===== src/rtl/sn76489_register_interface.sv =====
// SN76489 CPU write decoder: latch/data byte protocol into the PSG register file,
// plus the READY wait window that follows every accepted write.
module sn76489_register_interface #(
  parameter int WRITE_WAIT_CYCLES = 32
) (
  input  logic       clk,
  input  logic       reset_n,
  input  logic       wr_en,
  input  logic [7:0] wr_data,
  output logic       ready,
  output logic       write_dropped,
  output logic [9:0] tone0_n,
  output logic [9:0] tone1_n,
  output logic [9:0] tone2_n,
  output logic [9:0] noise_n,
  output logic       noise_feedback_type,
  output logic       noise_reset,
  output logic [3:0] att0,
  output logic [3:0] att1,
  output logic [3:0] att2,
  output logic [3:0] att3
);

  localparam int CNT_W = (WRITE_WAIT_CYCLES > 1) ? $clog2(WRITE_WAIT_CYCLES) : 1;
  localparam bit WAIT_EN = (WRITE_WAIT_CYCLES != 0);
  localparam logic [CNT_W-1:0] WAIT_INIT =
    CNT_W'((WRITE_WAIT_CYCLES > 0) ? WRITE_WAIT_CYCLES - 1 : 0);

  typedef enum logic {ST_IDLE, ST_WAIT} state_t;

  state_t           r_state, w_state_nxt;
  logic [CNT_W-1:0] r_cnt, w_cnt_nxt;

  logic [9:0] r_tone0, r_tone1, r_tone2;
  logic [2:0] r_noise_ctrl;
  logic [3:0] r_att [4];
  logic [1:0] r_latch_chan;
  logic       r_latch_type;
  logic       r_noise_reset;
  logic       r_write_dropped;

  logic       w_ready;
  logic       w_accept;
  logic       w_is_latch;
  logic [1:0] w_chan;
  logic       w_type;
  logic       w_noise_tgt;

  assign w_ready     = (r_state == ST_IDLE);
  assign w_accept    = wr_en && w_ready;
  assign w_is_latch  = wr_data[7];
  // A latch byte addresses its own target; a data byte reuses the stored latch.
  assign w_chan      = w_is_latch ? wr_data[6:5] : r_latch_chan;
  assign w_type      = w_is_latch ? wr_data[4]   : r_latch_type;
  assign w_noise_tgt = (w_chan == 2'd3) && !w_type;

  always_ff @(posedge clk) begin
    if (!reset_n) begin
      r_state <= ST_IDLE;
      r_cnt   <= '0;
    end else begin
      r_state <= w_state_nxt;
      r_cnt   <= w_cnt_nxt;
    end
  end

  always_comb begin
    w_state_nxt = r_state;
    w_cnt_nxt   = r_cnt;
    case (r_state)
      ST_IDLE: begin
        if (w_accept && WAIT_EN) begin
          w_state_nxt = ST_WAIT;
          w_cnt_nxt   = WAIT_INIT;
        end
      end
      ST_WAIT: begin
        if (r_cnt == '0) w_state_nxt = ST_IDLE;
        else             w_cnt_nxt   = r_cnt - CNT_W'(1);
      end
      default: w_state_nxt = ST_IDLE;
    endcase
  end

  always_ff @(posedge clk) begin
    if (!reset_n) begin
      r_tone0         <= '0;
      r_tone1         <= '0;
      r_tone2         <= '0;
      r_noise_ctrl    <= 3'b000;
      r_att[0]        <= 4'hF;
      r_att[1]        <= 4'hF;
      r_att[2]        <= 4'hF;
      r_att[3]        <= 4'hF;
      r_latch_chan    <= 2'd0;
      r_latch_type    <= 1'b0;
      r_noise_reset   <= 1'b0;
      r_write_dropped <= 1'b0;
    end else begin
      r_noise_reset   <= w_accept && w_noise_tgt;
      r_write_dropped <= wr_en && !w_ready;
      if (w_accept) begin
        if (w_is_latch) begin
          r_latch_chan <= wr_data[6:5];
          r_latch_type <= wr_data[4];
        end
        if (w_type) begin
          r_att[w_chan] <= wr_data[3:0];
        end else if (w_chan == 2'd3) begin
          r_noise_ctrl <= wr_data[2:0];
        end else if (w_is_latch) begin
          case (w_chan)
            2'd0:    r_tone0[3:0] <= wr_data[3:0];
            2'd1:    r_tone1[3:0] <= wr_data[3:0];
            2'd2:    r_tone2[3:0] <= wr_data[3:0];
            default: ;
          endcase
        end else begin
          case (w_chan)
            2'd0:    r_tone0[9:4] <= wr_data[5:0];
            2'd1:    r_tone1[9:4] <= wr_data[5:0];
            2'd2:    r_tone2[9:4] <= wr_data[5:0];
            default: ;
          endcase
        end
      end
    end
  end

  // Rate 3 follows tone2 live so later tone2 writes retune the noise immediately.
  always_comb begin
    case (r_noise_ctrl[1:0])
      2'b00:   noise_n = 10'h010;
      2'b01:   noise_n = 10'h020;
      2'b10:   noise_n = 10'h040;
      default: noise_n = r_tone2;
    endcase
  end

  assign noise_feedback_type = r_noise_ctrl[2];
  assign ready               = w_ready;
  assign write_dropped       = r_write_dropped;
  assign noise_reset         = r_noise_reset;
  assign tone0_n             = r_tone0;
  assign tone1_n             = r_tone1;
  assign tone2_n             = r_tone2;
  assign att0                = r_att[0];
  assign att1                = r_att[1];
  assign att2                = r_att[2];
  assign att3                = r_att[3];

endmodule


===== config.mk =====
export PLATFORM = asap7
export DESIGN_NAME = sn76489_register_interface
export DESIGN_NICKNAME = d
export VERILOG_FILES = /design/src/rtl/sn76489_register_interface.sv
export SDC_FILE = /design/constraint.sdc
export NUM_CORES = 1
export LEC_CHECK = 0
export BUFFER_PORTS_ARGS = -buffer_cell BUFx2_ASAP7_75t_R
export CAP_MARGIN = 20
export CORE_ASPECT_RATIO = 1.4
export CORE_UTILIZATION = 45
export CORNER = BC
export CTS_CLUSTER_DIAMETER = 8
export DETAILED_ROUTE_END_ITERATION = 6
export PLACE_DENSITY = 0.72
export SYNTH_ARGS = -nofsm -noshare
export SYNTH_HDL_FRONTEND = slang
export SYNTH_SLANG_ARGS = --single-unit

===== constraint.sdc =====
# times in ps, capacitances in fF
create_clock -name clk -period 170 [get_ports clk]
set_input_delay 0 -clock clk [delete_from_list [all_inputs] [get_ports clk]]
set_output_delay 0 -clock clk [all_outputs]
set_load 0.5 [all_outputs]

===== asap7_excerpts/config.mk =====
# From asap7/config.mk (excerpt)
# The design's config.mk overrides what is set with ?=.
export DONT_USE_CELLS          = *x1p*_ASAP7* *xp*_ASAP7*
export DONT_USE_CELLS          += SDF* ICG*
export IO_PLACER_H             ?= M4
export IO_PLACER_V             ?= M5
export PLACE_DENSITY ?= 0.60
export MIN_ROUTING_LAYER       ?= M2
export MIN_CLK_ROUTING_LAYER   ?= M4
export MAX_ROUTING_LAYER       ?= M7

===== asap7_excerpts/tech.lef =====
# From asap7/lef/asap7_tech_1x_201209.lef (excerpt)
LAYER M2
  TYPE ROUTING ;
  DIRECTION HORIZONTAL ;
  WIDTH 0.018 ;
  PITCH 0.045 0.036 ;
END M2
LAYER M3
  TYPE ROUTING ;
  DIRECTION VERTICAL ;
  PITCH 0.036 ;
  WIDTH 0.018 ;
END M3
LAYER M4
  TYPE ROUTING ;
  DIRECTION HORIZONTAL ;
  PITCH 0.048 ;
  WIDTH 0.024 ;
END M4
LAYER M5
  TYPE ROUTING ;
  DIRECTION VERTICAL ;
  PITCH 0.048 ;
  WIDTH 0.024 ;
END M5
LAYER M6
  TYPE ROUTING ;
  DIRECTION HORIZONTAL ;
  PITCH 0.064 ;
  WIDTH 0.032 ;
END M6
LAYER M7
  TYPE ROUTING ;
  DIRECTION VERTICAL ;
  PITCH 0.064 ;
  WIDTH 0.032 ;
  TYPE ROUTING ;
  DIRECTION VERTICAL ;
END M7
# From asap7/lef/asap7sc7p5t_28_R_1x_220121a.lef (excerpt)
SITE asap7sc7p5t
  CLASS CORE ;
  SIZE 0.054 BY 0.270 ;
END asap7sc7p5t

===== asap7_excerpts/setRC.tcl =====
# From asap7/setRC.tcl (excerpt)
# kohm/um and fF/um, for estimates until the routed wires are extracted.
set_layer_rc -layer M2 -resistance 4.62311E-02 -capacitance 1.84542E-01
set_layer_rc -layer M3 -resistance 3.63251E-02 -capacitance 1.53955E-01
set_layer_rc -layer M4 -resistance 2.03083E-02 -capacitance 1.89434E-01
set_layer_rc -layer M5 -resistance 1.93005E-02 -capacitance 1.71593E-01
set_layer_rc -layer M6 -resistance 1.18619E-02 -capacitance 1.76146E-01
set_layer_rc -layer M7 -resistance 1.25311E-02 -capacitance 1.47030E-01
set_wire_rc -signal -resistance 3.23151E-02 -capacitance 1.73323E-01
set_wire_rc -clock -resistance 5.13971E-02 -capacitance 1.44549E-01

===== asap7_excerpts/cells.lib =====
/* An excerpt, not the whole library; the values are those that the flow read. Cells: for some kinds
   of gate, the type with the most instances after synthesis of the first run. Some cells of the
   worst setup path after synthesis of the first run are included. Delay tables are given for some
   arcs of that path, cut to the rows and columns near its slews and loads. Where several tables fit
   an arc's edges, the slowest sets its delay; tables that set no delay on this path are left out.
   Units and nominal conditions, the same in each file, are given once. Everything else is left out.
   */
/* asap7/lib/NLDM/asap7sc7p5t_INVBUF_RVT_FF_nldm_220122.lib.gz */
library (asap7sc7p5t_INVBUF_RVT_FF_nldm_211120) {
  delay_model : table_lookup;
  capacitive_load_unit (1,ff);
  leakage_power_unit : "1pW";
  time_unit : "1ps";
  voltage_unit : "1V";
  nom_temperature : 0;
  nom_voltage : 0.77;
  operating_conditions (PVT_0P77V_0C) {
    process : 1;
    temperature : 0;
    voltage : 0.77;
  }
  lu_table_template (delay_template_7x7_x1) {
    variable_1 : input_net_transition;
    variable_2 : total_output_net_capacitance;
  }
  cell (BUFx2_ASAP7_75t_R) {
    area : 0.0729;
    leakage_power () {
      value : 86.9786;
    }
    pin (Y) {
      direction : output;
      function : "A";
      max_capacitance : 92.16;
    }
    pin (A) {
      direction : input;
      capacitance : 0.577042;
    }
  }
  cell (BUFx3_ASAP7_75t_R) {
    area : 0.08748;
    pin (Y) {
      direction : output;
      function : "A";
      max_capacitance : 92.16;
      timing () {
        related_pin : "A";
        timing_sense : positive_unate;
        timing_type : combinational;
        cell_fall (delay_template_7x7_x1) {
          index_1 ("10, 20, 40");
          index_2 ("5.76, 11.52");
          values ( \
            "18.1104, 22.91", \
            "21.196, 26.0084", \
            "26.0286, 30.9357" \
          );
        }
      }
    }
    pin (A) {
      direction : input;
      capacitance : 0.693513;
    }
  }
  cell (INVx1_ASAP7_75t_R) {
    area : 0.04374;
    leakage_power () {
      value : 32.6162;
    }
    pin (Y) {
      direction : output;
      function : "!A";
      max_capacitance : 46.08;
    }
    pin (A) {
      direction : input;
      capacitance : 0.683716;
    }
  }
}
/* asap7/lib/NLDM/asap7sc7p5t_OA_RVT_FF_nldm_211120.lib.gz */
library (asap7sc7p5t_OA_RVT_FF_nldm_211120) {
  lu_table_template (delay_template_7x7_x1) {
    variable_1 : input_net_transition;
    variable_2 : total_output_net_capacitance;
  }
  cell (OA211x2_ASAP7_75t_R) {
    area : 0.11664;
    leakage_power () {
      value : 109.87;
    }
    pin (Y) {
      direction : output;
      function : "(A1 * B * C) + (A2 * B * C)";
      max_capacitance : 92.16;
      timing () {
        related_pin : "B";
        timing_sense : positive_unate;
        timing_type : combinational;
        when : "(A1 * !A2 * C)";
        cell_rise (delay_template_7x7_x1) {
          index_1 ("10, 20");
          index_2 ("1.44, 2.88");
          values ( \
            "21.0047, 23.8775", \
            "23.1398, 26.0131" \
          );
        }
      }
    }
    pin (A1) {
      direction : input;
      capacitance : 0.541166;
    }
    pin (A2) {
      direction : input;
      capacitance : 0.570419;
    }
    pin (B) {
      direction : input;
      capacitance : 0.437017;
    }
    pin (C) {
      direction : input;
      capacitance : 0.447261;
    }
  }
}
/* asap7/lib/NLDM/asap7sc7p5t_SIMPLE_RVT_FF_nldm_211120.lib.gz */
library (asap7sc7p5t_SIMPLE_RVT_FF_nldm_250407) {
  lu_table_template (delay_template_7x7) {
    variable_1 : input_net_transition;
    variable_2 : total_output_net_capacitance;
  }
  cell (NAND2x1_ASAP7_75t_R) {
    area : 0.08748;
    cell_leakage_power : 73.0228;
    leakage_power () {
      value : 73.0228;
    }
    pin (Y) {
      direction : output;
      function : "(!A) + (!B)";
      max_capacitance : 46.08;
      timing () {
        related_pin : "B";
        timing_sense : negative_unate;
        timing_type : combinational;
        cell_rise (delay_template_7x7) {
          index_1 ("5, 10, 20");
          index_2 ("0.72, 1.44, 2.88");
          values ( \
            "6.22961, 8.31209, 12.2772", \
            "7.80387, 9.91639, 13.8902", \
            "10.0462, 12.84, 17.2648" \
          );
        }
      }
    }
    pin (A) {
      direction : input;
      capacitance : 1.07898;
    }
    pin (B) {
      direction : input;
      capacitance : 1.08055;
    }
  }
  cell (NAND2x2_ASAP7_75t_R) {
    area : 0.1458;
    pin (Y) {
      direction : output;
      function : "(!A) + (!B)";
      max_capacitance : 92.16;
      timing () {
        related_pin : "A";
        timing_sense : negative_unate;
        timing_type : combinational;
        cell_fall (delay_template_7x7) {
          index_1 ("20, 40, 80, 160");
          index_2 ("5.76, 11.52");
          values ( \
            "12.9205, 19.0294", \
            "15.4334, 22.4071", \
            "18.6241, 27.1977", \
            "21.6248, 33.0977" \
          );
        }
      }
    }
    pin (A) {
      direction : input;
      capacitance : 2.09909;
    }
    pin (B) {
      direction : input;
      capacitance : 2.22176;
    }
  }
  cell (OR5x1_ASAP7_75t_R) {
    area : 0.11664;
    pin (Y) {
      direction : output;
      function : "(A) + (B) + (C) + (D) + (E)";
      max_capacitance : 46.08;
      timing () {
        related_pin : "E";
        timing_sense : positive_unate;
        timing_type : combinational;
        cell_fall (delay_template_7x7) {
          index_1 ("10, 20, 40");
          index_2 ("1.44, 2.88");
          values ( \
            "35.5111, 40.6736", \
            "36.968, 42.1233", \
            "39.3605, 44.5211" \
          );
        }
      }
    }
    pin (A) {
      direction : input;
      capacitance : 0.56734;
    }
    pin (B) {
      direction : input;
      capacitance : 0.522478;
    }
    pin (C) {
      direction : input;
      capacitance : 0.520474;
    }
    pin (D) {
      direction : input;
      capacitance : 0.52088;
    }
    pin (E) {
      direction : input;
      capacitance : 0.561649;
    }
  }
}
/* asap7/lib/NLDM/asap7sc7p5t_SEQ_RVT_FF_nldm_220123.lib */
library (asap7sc7p5t_SEQ_RVT_FF_nldm_220123) {
  lu_table_template (delay_template_7x7) {
    variable_1 : input_net_transition;
    variable_2 : total_output_net_capacitance;
  }
  cell (DFFHQNx1_ASAP7_75t_R) {
    area : 0.2916;
    leakage_power () {
      value : 150.698;
    }
    pin (QN) {
      direction : output;
      function : "IQN";
      max_capacitance : 46.08;
      timing () {
        related_pin : "CLK";
        timing_sense : non_unate;
        timing_type : rising_edge;
        cell_rise (delay_template_7x7) {
          index_1 ("5, 10, 20");
          index_2 ("2.88, 5.76, 11.52");
          values ( \
            "42.5329, 51.6495, 67.6078", \
            "44.0722, 53.2093, 69.1807", \
            "46.6707, 55.7888, 71.7458" \
          );
        }
      }
    }
    pin (CLK) {
      direction : input;
      capacitance : 0.52201;
    }
    pin (D) {
      direction : input;
      capacitance : 0.62135;
    }
    ff (IQN,IQNN) {
      clocked_on : "CLK";
      next_state : "!D";
    }
  }
}

== The excerpt's cells in the synthesized netlist of the first run ==
{| class="wikitable"
|+ Cells by type
! library cell !! count !! area (µm²)
|-
| INVx1 || 62 || 2.712
|-
| DFFHQNx1 || 60 || 17.496
|-
| NAND2x1 || 54 || 4.724
|-
| OA211x2 || 38 || 4.432
|-
| BUFx2 || 14 || 1.021
|-
| OR5x1 || 6 || 0.700
|-
| BUFx3 || 5 || 0.437
|-
| NAND2x2 || 1 || 0.146
|-
| types not in the excerpt (20) || 81 || 8.267
|-
| all cells || 321 || 39.935
|}

== Cell delays on the worst setup path before layout of the first run ==
No wires, ideal clock.

* Path type: reg2reg
* Clock arrival at the launching flip-flop: 0.0 ps

{| class="wikitable"
|+ Arcs
! library cell !! pins !! transitions !! slew at the input (ps) !! fanout !! output load (fF) !! arc delay (ps)
|-
| DFFHQNx1 || CLK -> QN || rise -> rise || 0.0 || 8 || 6.59 || 52.4
|-
| NAND2x2 || A -> Y || rise -> fall || 46.6 || 10 || 6.53 || 16.9
|-
| OR5x1 || E -> Y || fall -> fall || 22.8 || 3 || 2.85 || 42.4
|-
| BUFx3 || A -> Y || fall -> fall || 22.6 || 10 || 7.74 || 23.5
|-
| NAND2x1 || B -> Y || fall -> rise || 16.2 || 1 || 0.44 || 8.2
|-
| OA211x2 || B -> Y || rise -> rise || 12.2 || 1 || 0.62 || 19.8
|}

* Data arrival time: 163.2 ps
* Required time: 154.8 ps
* Path slack: -8.4 ps

==> results of run 1 <==
-- metrics by stage --
step                      hold WS (ps)  power [mW]
after floorplan                0.00838       0.729
after global placement            19.3       0.770
after detailed placement          19.0       0.772
after CTS                         1.94        1.19
after global routing              1.49        1.21
final                             4.10        1.18
-- placed cells by master (no fill, tap or decap), types with 3 or more instances in the layout --
cell | netlist | routed
NAND2x1 | 54 | 54
DFFHQNx1 | 60 | 59
NOR2x1 | 11 | 11
OA21x2 | 17 | 17
BUFx4f | 0 | 4
BUFx2 | 14 | 95
BUFx6f | 2 | 4
AO21x1 | 12 | 12
OR5x1 | 6 | 6
OR3x1 | 4 | 4
OA211x2 | 38 | 38
AND2x2 | 4 | 4
INVx1 | 62 | 62
AO21x2 | 4 | 4
AND3x1 | 3 | 3
AND4x1 | 3 | 3
BUFx3 | 5 | 7
OR2x2 | 6 | 5
BUFx4 | 0 | 9
AO32x1 | 4 | 4
-- layer usage --
layer	global-route usage [%]	share of wire [%]
M7	0	0
M6	0	0
M5	4.32	5.6
M4	3.00	9.1
M3	14.9	49
M2	16.2	36
-- power by group --
| part | total, mW | internal (mW) | switching (mW) |
|---|---|---|---|
| sequential | 0.588 | 0.566 | 0.0220 |
| combinational | 0.178 | 0.0939 | 0.0838 |
| clock | 0.416 | 0.229 | 0.187 |
-- worst max-delay path, cell delays in order (launching register included) --
cell      delay [ps]
DFFHQNx1          48
NOR2x1            12
AOI22x1           11
OR4x1             47
OR2x2             25
AO21x2            17
-- layout make-up --
type / instances / area, sq um / share of cell area, %
inverters: 63 / 2.77 / 5.50
flip-flops and latches: 60 / 17.5 / 34.8
repair buffers: 105 / 8.05 / 16.0
multi-input cells: 177 / 18.0 / 35.8
clock buffers: 15 / 1.69 / 3.36
well taps: 80 / 2.33 / 4.63
-- what timing repair did --
action                                  in CTS  in global routing
gates resized for setup                      1                  0
endpoints found under the setup margin       1                  0
hold endpoints to repair                    58                  0
hold buffers                                24                  0
setup buffers                                0                  0
-- flip-flops by register name, indices dropped and copies added, names as in the netlist --
register       flops
noise_reset        1
tone1_n           10
r_latch_type       1
r_att             16
r_cnt              5
r_noise_ctrl       3
tone2_n           10
r_latch_chan       2
r_state            1
tone0_n           10
write_dropped      1
-- worst max-delay path by stage --
stage / startpoint / endpoint / slack, ps / cells past startpoint
floorplan: r_state$_SDFF_PN0_ / tone2_n[7]$_SDFFE_PN0P_ / 2 / 5
global placement: r_latch_chan[1]$_SDFFE_PN0P_ / r_att[3][2]$_DFFE_PP_ / 6 / 5
detailed placement: r_latch_chan[1]$_SDFFE_PN0P_ / r_att[3][3]$_DFFE_PP_ / 4 / 5
CTS: r_noise_ctrl[0]$_SDFFE_PN0P_ / noise_n[4] / 6 / 4
global route: r_noise_ctrl[0]$_SDFFE_PN0P_ / noise_n[4] / 0.8 / 4
finish: r_latch_chan[1]$_SDFFE_PN0P_ / r_att[3][0]$_DFFE_PP_ / 5 / 5
-- cell families after synthesis --
group | count (synthesis)
flip-flops | 60
buffers and inverters | 84
AND/OR/NAND/NOR | 95
XOR/XNOR | 2
AO/OA/AOI/OAI | 80
==> summary.md, run 1 <==
| Metric | Value |
|---|---|
| Status | complete, no violations |
| Compound-Gate Fraction of Synth Area | roughly 22% |
| Final WS setup | 5.34 ps |
| DR vias | 3,057 |
| Slew @ Worst Pin | 64.3 ps |
| Hold Path Depth | 4 |
| Simple-Gate Fraction of Synth Area | 21.8% |
| Final hold violations | 0 |
| Ratio of cells with drive above 1 in the final layout | between 40% and 50% |
| Tmin final | 165 ps |
| Number of routed nets with antenna violations | 0 |
| Reg2reg path depth | 5 |
| Starting DRT DRC Count | 61 |
| Type of origin of the critical path | flip-flop |
| DRT Wirelength | between 800 and 900 microns |
| Design Area, Final | 50.4 sq um |
| Adder-cell share of the synthesized area | 0% |
| CTS buffer count | 9 |
| Post-placement cell area | 46.8 sq um |
| Worst Path Class, Setup | reg -> reg |
| Unrepaired setup endpoints after global routing | no |
| Rows | 40 |
| Starting Density | 46.9% |
| First-pass detailed-route iteration total | 4 |
| Routability cong. | 0.522 |
| Critical Path Sink Type | flip-flop |
| IR drop worst, VDD | 0.00574 V |
| DIE WIDTH | between 9 and 10 microns |
| Leakage power figure | between 30 and 40 nW |
| Skew-Pair Late Insertion Delay | 45 ps |
| Fraction of synthesized cell area in xor and xnor cells | 0.803% |
| Number of distinct library cells after synthesis | 28 |
| Final setup fails | 0 |
| Critical path required time | 212 ps |
| Non-Filler Instances | 500 |
| Hold worst-path end | r_latch_chan[0]$_SDFFE_PN0P_ |
| Largest net degree at the start of global routing | 52 |
| Max FO, Critical Path | 8 |
| Top FF cell, synth | DFFHQNx1 |
| Period utilisation layout | a little over nine tenths |
| Mapped Avg Cell Area | 0.124 sq um |
| Async S/R FF share, synth | 0% |
| CTS sink count | 60 |
| HP Class | in -> reg |
| Worst Path Arrival | about 210 ps |
| H-tree Lvls | 3 |
| M4 WL | between 70 and 80 microns |
| Reported max-cap violation count | 0 |
| Overall routing resource usage | under 10% |
| Post-DR vias/cell | 6.11 |
| Number of global-route vias before repair | 2,883 |
| DP HPWL | about 560 microns |
| Most frequent cells after synthesis | 62 x INVx1, 60 x DFFHQNx1, 54 x NAND2x1 |
| DR WL M3 | 394 microns |
| Setup_tns | 0 ps |
| Reg2reg start | r_latch_chan[1]$_SDFFE_PN0P_ |
| Max Clock Freq | 6070 MHz |
| PortBufs | 70 |
| FF+latch count, synth | 60 |
| Clock transition at path regs | 14 ps |
| Mapped Cells | approximately 320 |
| Ant diodes | 0 |
| Mapped Area | 39.9 sq um |
| Hold_sp | wr_data[7] |
| Finished Core Util | 59.1% |
| Syn_nets | 332 |
| CTS tree | built |
| Largest family of logic cells by synthesized area | compound AO/OA/AOI/OAI gates |
| Pwr Density | about 23,000 mW/mm^2 |
| Fin nets | ~430 |
| Worst R2R Setup Slack | 5 ps |
| Vert. Die Dim | ~13 microns |
| Root buffer cell | BUFx4 |
| DRC viols | 0 |
| M2 wire length | roughly 290 microns |
| Sequential share of the synthesized area | 43.8% |
| Most common cell in the netlist | INVx1 |
| Wire length per cell | 1.61 microns |
| Fillers | 488 |
| Clock skew | 2.32 ps |
| Core ar. | 85.1 sq um |
| Bufs on Longest Clock Path | 2 |
| First-pass GRT wire length | 1320 microns |
| Synth-to-layout area growth | 26.1% |
| Synth Warn # | 1 |
| Area share of the largest cell type after synthesis | 43.8% |
| Post-synth top area cell | DFFHQNx1 |
| Total gr overflow | 0 |
| IO Count | 71 |
| Synth top area cells | DFFHQNx1 44%, NAND2x1 12%, OA211x2 11%, INVx1 6.8%, OA21x2 4.3% |
| Slew Limit Fails | 0 |
| Dpl ws | about 4.2 ps |
| R2r endpoint | r_att[3][0]$_DFFE_PP_ |
| Slew HR | 79.9% |
| Placed cells | 461 |
| Die area | 131 sq um |
No activity file was read; power rests on OpenSTA's default activity.
==> inputs of run 2 (changes only) <==
==> constraint.sdc (replaced) <==
# times in ps, capacitances in fF
create_clock -name clk -period 130 [get_ports clk]
set_input_delay 0 -clock clk [delete_from_list [all_inputs] [get_ports clk]]
set_output_delay 0 -clock clk [all_outputs]
set_load 0.5 [all_outputs]
==> run 2 against run 1 <==
  * The run now ends with setup timing unresolved
  * Non-clock buffer count increased by 36
  * Worst setup slack got worse by 33 ps
  * Clock skew grew 0.12 ps
  * Sequential share of layout area down 3.6 points
  * Register-to-register slack lost 33 ps
  * Largest power group unchanged
  * Highest routed layer unchanged
==> summary.md, run 2 (synthesis results as in run 1) <==
| Metric | Value |
|---|---|
| Root buffer cell | BUFx4 |
| Critical path required time | 173 ps |
| DRT Wirelength | 881 microns |
| Reported max-cap violation count | 0 |
| Synth-to-layout area growth | 40.8% |
| Starting Density | 46.9% |
| M4 WL | 80 microns |
| Post-placement cell area | 49.2 sq um |
| Dpl ws | -33.4 ps |
| Wire length per cell | roughly 1.6 microns |
| Ant diodes | 0 |
| Period utilisation layout | 121% |
| CTS tree | built |
| Ratio of cells with drive above 1 in the final layout | 55.6% |
| Starting DRT DRC Count | 37 |
| Commonest non-fill, non-tap cells in the layout | 80 x BUFx2, 57 x INVx1, 57 x DFFHQNx1 |
| Worst path cell trace | NOR2x1, AOI22x1, OR4x2, OR2x2, AO21x2 |
| Placed cells | 485 |
| Overall routing resource usage | 8.23% |
| M2 wire length | 314 microns |
| HP Class | in -> reg |
| IR drop worst, VDD | ~0.013 V |
| Routability cong. | 0.533 |
| Largest net degree at the start of global routing | 40 |
| First-pass GRT wire length | 1390 microns |
| Die area | 131 sq um |
| Skew-Pair Late Insertion Delay | roughly 46 ps |
| CTS buffer count | 9 |
| Bufs on Longest Clock Path | 2 |
| Worst Path Arrival | roughly 200 ps |
| CTS sink count | 60 |
| PortBufs | 70 |
| Non-Filler Instances | approximately 540 |
| DP HPWL | 577 microns |
| IO Count | 71 |
| DIE WIDTH | 9.96 microns |
| Rows | 40 |
| Final hold violations | 0 |
| DR WL M3 | 450 microns |
| DRC viols | 0 |
| Slowest CP cell | DFFHQNx2 |
| Design Area, Final | 56.2 sq um |
| Type of origin of the critical path | flip-flop |
| Slew Limit Fails | 0 |
| First-pass detailed-route iteration total | 3 |
| Total gr overflow | 0 |
| Fin nets | about 460 |
| Final WS setup | -27.7 ps |
| Setup_tns | -1349 ps |
| Slew @ Worst Pin | 53.1 ps |
| Vert. Die Dim | 13.1 microns |
| Core ar. | 85.1 sq um |
| Failing checks | setup timing |
| Post-DR vias/cell | 5.94 |
| Critical Path Sink Type | flip-flop |
| Most flops, register | r_att |
| Worst hold slack | 2.33 ps |
| Number of routed nets with antenna violations | 0 |
| Unrepaired setup endpoints after global routing | yes |
| Pwr Density | roughly 30,000 mW/mm^2 |
| Status | finished, violations left |
| Final setup fails | 68 |
| Number of global-route vias before repair | 2,980 |
| Largest stage delay, worst path | between 50 and 60 ps |
| Max Clock Freq | approximately 6300 MHz |
| Tmin final | 158 ps |
| H-tree Lvls | 3 |
| Max FO, Critical Path | 8 |
| Leakage power figure | about 40 nW |
| Commonest non-fill, non-tap cell in the layout | BUFx2 |
| Clock transition at path regs | approximately 15 ps |
| Clock skew | 2.44 ps |
| Worst Path Class, Setup | reg -> reg |
| Max FFs per register | 16 |
| DR vias | ~3,200 |
| Slew HR | 83.4% |
[run 2: what timing repair did]
action / in CTS / in global routing
setup endpoints to repair: 64 / 70
endpoints found under the hold margin: 57 / 4
cloned: 1 / 0
pin swaps: 14 / 9
setup buffers: 7 / 7
resized for setup: 33 / 20
hold buffers: 21 / 2
[run 2: final timing paths]
check / start / to / slack, ps / depth (start not counted)
worst min register to register: r_att[3][3]$_DFFE_PP_ / r_att[3][3]$_DFFE_PP_ / 51 / 2
worst min-delay path: wr_data[4] / tone2_n[8]$_SDFFE_PN0P_ / 2 / 4
worst max-delay path: r_latch_chan[1]$_SDFFE_PN0P_ / r_att[3][3]$_DFFE_PP_ / -28 / 5
worst max register to register: r_latch_chan[1]$_SDFFE_PN0P_ / r_att[3][3]$_DFFE_PP_ / -28 / 5
[run 2: where the power goes]
group	internal, mW	total [mW]	switching, mW
Clock	0.395	0.661	0.266
Combinational	0.175	0.306	0.131
Sequential	0.741	0.768	0.0276
Total	1.31	1.74	0.425
[run 2: area by class of cell]
type / count / area, sq um
Clock buffer: 15 / 2.06
Clock inverter: 1 / 0.0729
Fill cell: 446 / 28.9
Inverter: 63 / 2.86
Multi-Input combinational cell: 177 / 18.9
Sequential cell: 60 / 17.5
Tap cell: 80 / 2.33
Timing Repair Buffer: 141 / 12.5
[run 2: metal layers]
metal  share of wire [%]  track usage (%)  vias to the layer above
M2                    36             16.9                     1675
M7                     0                0                        -
M6                     0                0                        0
M4                   9.1             2.59                       46
M1                     -                -                     1310
M5                   4.1             3.95                        0
M3                    51             16.7                      161
[run 2: metrics by stage]
stage / power, mW / utilization, %
detailed placement: 1.04 / 57.8
global route: 1.77 / 66.0
global placement: 1.04 / 57.8
CTS: 1.72 / 64.2
floorplan: 0.956 / -
finish: 1.74 / 66.0
[run 2: critical path, delay by kind of cell, from the launching register on]
kind / cells / cell delay, ps
AND/OR/NAND/NOR: 3 / 76
AO/OA/AOI/OAI: 2 / 28
flip-flops: 1 / 51
==> inputs of run 3 (changes only) <==
--- a/config.mk
+++ b/config.mk
@@ -5,7 +5,7 @@
 export SDC_FILE = /design/constraint.sdc
 export NUM_CORES = 1
 export LEC_CHECK = 0
-export BUFFER_PORTS_ARGS = -buffer_cell BUFx2_ASAP7_75t_R
+export BUFFER_PORTS_ARGS = -buffer_cell BUFx4_ASAP7_75t_R
 export CAP_MARGIN = 20
 export CORE_ASPECT_RATIO = 1.4
 export CORE_UTILIZATION = 45
==> run 3 against run 2 <==
  * The run still ends with setup timing unresolved
  * Hold slack gained 1.8 ps
  * First-iteration DRC count grew 76%
  * Count of clock-buffer cells in the layout grew 1
  * Combinational power is essentially flat
  * Sequential cell count is the same
  * Worst setup slack gained 2.5 ps
  * Register-to-register slack gained 2 ps
  * Die area is the same
  * Clock skew is essentially flat
  * Non-clock buffer count shrank 5
  * Via count shrank 2.2%
  * Critical path type unchanged
  * Largest power group unchanged
  * Highest routed layer unchanged
==> summary.md, run 3 (synthesis results as in run 1) <==
| Metric | Value |
|---|---|
| Status | finished, violations left |
| Failing checks | setup timing |
| Commonest non-fill, non-tap cell in the layout | BUFx4 |
| Commonest non-fill, non-tap cells in the layout | 68 x BUFx4, 59 x INVx1, 58 x DFFHQNx1 |
| Design Area, Final | about 57 sq um |
| Non-Filler Instances | roughly 530 |
| CTS tree | built |
| Final setup fails | 68 |
| Most flops, register | r_att |
| Slowest CP cell | DFFHQNx1 |
| Clock skew | 2.48 ps |
| Critical path's top delay family | flip-flops |
| Clock transition at path regs | 14 ps |
| Number of global-route vias before repair | 3,079 |
| Routability cong. | 0.533 |
| Worst Path Class, Setup | reg -> reg |
| First-pass GRT wire length | 1400 microns |
| Skew-Pair Late Insertion Delay | 45 ps |
| DR WL M3 | about 450 microns |
| Worst hold slack | about 4.1 ps |
| Root buffer cell | BUFx4 |
| Die area | 131 sq um |
| Finished Core Util | 67.5% |
| Number of routed nets with antenna violations | 0 |
| Synth-to-layout area growth | 43.8% |
| Final hold violations | 0 |
| Post-placement cell area | just over 50 sq um |
| Post-DR vias/cell | 5.86 |
| Total gr overflow | 0 |
| M4 WL | 70 microns |
| Leakage power figure | 43.1 nW |
| Placed cells | 488 |
| CTS sink count | 60 |
| Ant diodes | 0 |
| DRC viols | 0 |
| H-tree Lvls | 3 |
| Worst path cell trace | BUFx3, OR5x1, BUFx6f, NAND2x1, OA211x2 |
| Wire length per cell | 1.63 microns |
| Slew HR | 82.9% |
| IO Count | 71 |
| Fin nets | 459 |
| DR vias | 3,122 |
| Max Clock Freq | 6440 MHz |
| Largest stage delay, worst path | 46 ps |
| Starting DRT DRC Count | 65 |
| PortBufs | 70 |
| Overall routing resource usage | 8.27% |
| Starting Density | between 40% and 50% |
| Max FO, Critical Path | 12 |
| Tmin final | 155 ps |
| Max FFs per register | 16 |
| DIE WIDTH | 9.96 microns |
| DRT Wirelength | 867 microns |
| Rows | 40 |
| Pwr Density | approximately 29,000 mW/mm^2 |
| M2 wire length | between 300 and 400 microns |
| Worst Path Arrival | 193 ps |
| Fillers | 441 |
| Unrepaired setup endpoints after global routing | yes |
| Reported max-cap violation count | 0 |
| Ratio of cells with drive above 1 in the final layout | 53.9% |
| Vert. Die Dim | 13.1 microns |
| Period utilisation layout | 119% |
| Core ar. | 85.1 sq um |
| Slew Limit Fails | 0 |
| Type of origin of the critical path | flip-flop |
| Largest net degree at the start of global routing | 44 |
| HP Class | in -> reg |
| Bufs on Longest Clock Path | 2 |
| Critical path required time | 168 ps |
| DP HPWL | approximately 600 microns |
| Buf/Inv on CP | 2 |
| Critical Path Sink Type | flip-flop |
| IR drop worst, VDD | 0.0101 V |
| Slew @ Worst Pin | 54.6 ps |
| First-pass detailed-route iteration total | 3 |
| CTS buffer count | 9 |
| Final WS setup | -25.3 ps |
[run 3: changes by cell type in the layout (fill, tap and decap cells not counted), moves of 2 or more]
cell / before / now
BUFx12f: 0 / 2
BUFx2: 80 / 24
BUFx3: 39 / 32
BUFx4: 9 / 68
INVx1: 57 / 59
INVx3: 2 / 0
NAND2x1: 49 / 54
NAND2x2: 6 / 2
NOR2x1: 5 / 3
NOR2x2: 6 / 8
[run 3: cell type report]
cell class | instances | area [sq um] | area share, %
well taps | 80 | 2.33 | 4.06
inverters | 63 | 2.81 | 4.90
repair buffers | 136 | 14.1 | 24.5
flip-flops and latches | 60 | 17.5 | 30.5
multi-input cells | 178 | 18.9 | 32.9
clock buffers | 16 | 1.79 | 3.12
[run 3: final timing paths]
path	from	to	slack, ps	depth (start not counted)
setup / recovery	r_latch_chan[0]$_SDFFE_PN0P_	tone1_n[9]$_SDFFE_PN0P_	-25	5
hold / removal	wr_data[7]	r_latch_chan[1]$_SDFFE_PN0P_	4	4
setup reg to reg	r_latch_chan[0]$_SDFFE_PN0P_	tone1_n[9]$_SDFFE_PN0P_	-25	5
hold reg to reg	r_att[3][0]$_DFFE_PP_	r_att[3][0]$_DFFE_PP_	51	2
[run 3: repair_timing]
item	CTS	global route
endpoints found under the setup margin	66	69
hold endpoints to repair	56	0
gates cloned	1	1
resized for setup	43	3
pin swaps	12	5
hold buffers	20	0
setup buffers	7	0
[run 3: metal layers]
metal	global-route usage (%)	share of wire, %	vias up
M1	-	-	1303
M2	15.8	35	1648
M3	17.6	52	130
M4	2.66	8.1	41
M5	4.11	4.5	0
M6	0	0	0
M7	0	0	-
[run 3: power by group]
part / internal, mW / switching [mW] / total [mW]
clock: 0.325 / 0.242 / 0.566
combinational: 0.178 / 0.126 / 0.304
sequential: 0.741 / 0.0295 / 0.771
[run 3: tightest hold or removal path, delay by kind of cell]
family                 cells  cell delay, ps
AO/OA/AOI/OAI              1              21
AND/OR/NAND/NOR            1               7
buffers and inverters      2              31
[run 3: per-stage QoR]
step | setup TNS [ps] | worst slack [ps] | total power, mW
6_report | -1381 | -25.3 | 1.64
3_3_place_gp | -1345 | -30.7 | 1.06
4_1_cts | -1256 | -23.6 | 1.64
3_5_place_dp | -1403 | -33.7 | 1.06
5_1_grt | -1601 | -28.5 | 1.68
2_1_floorplan | -1435 | -36.4 | 0.956
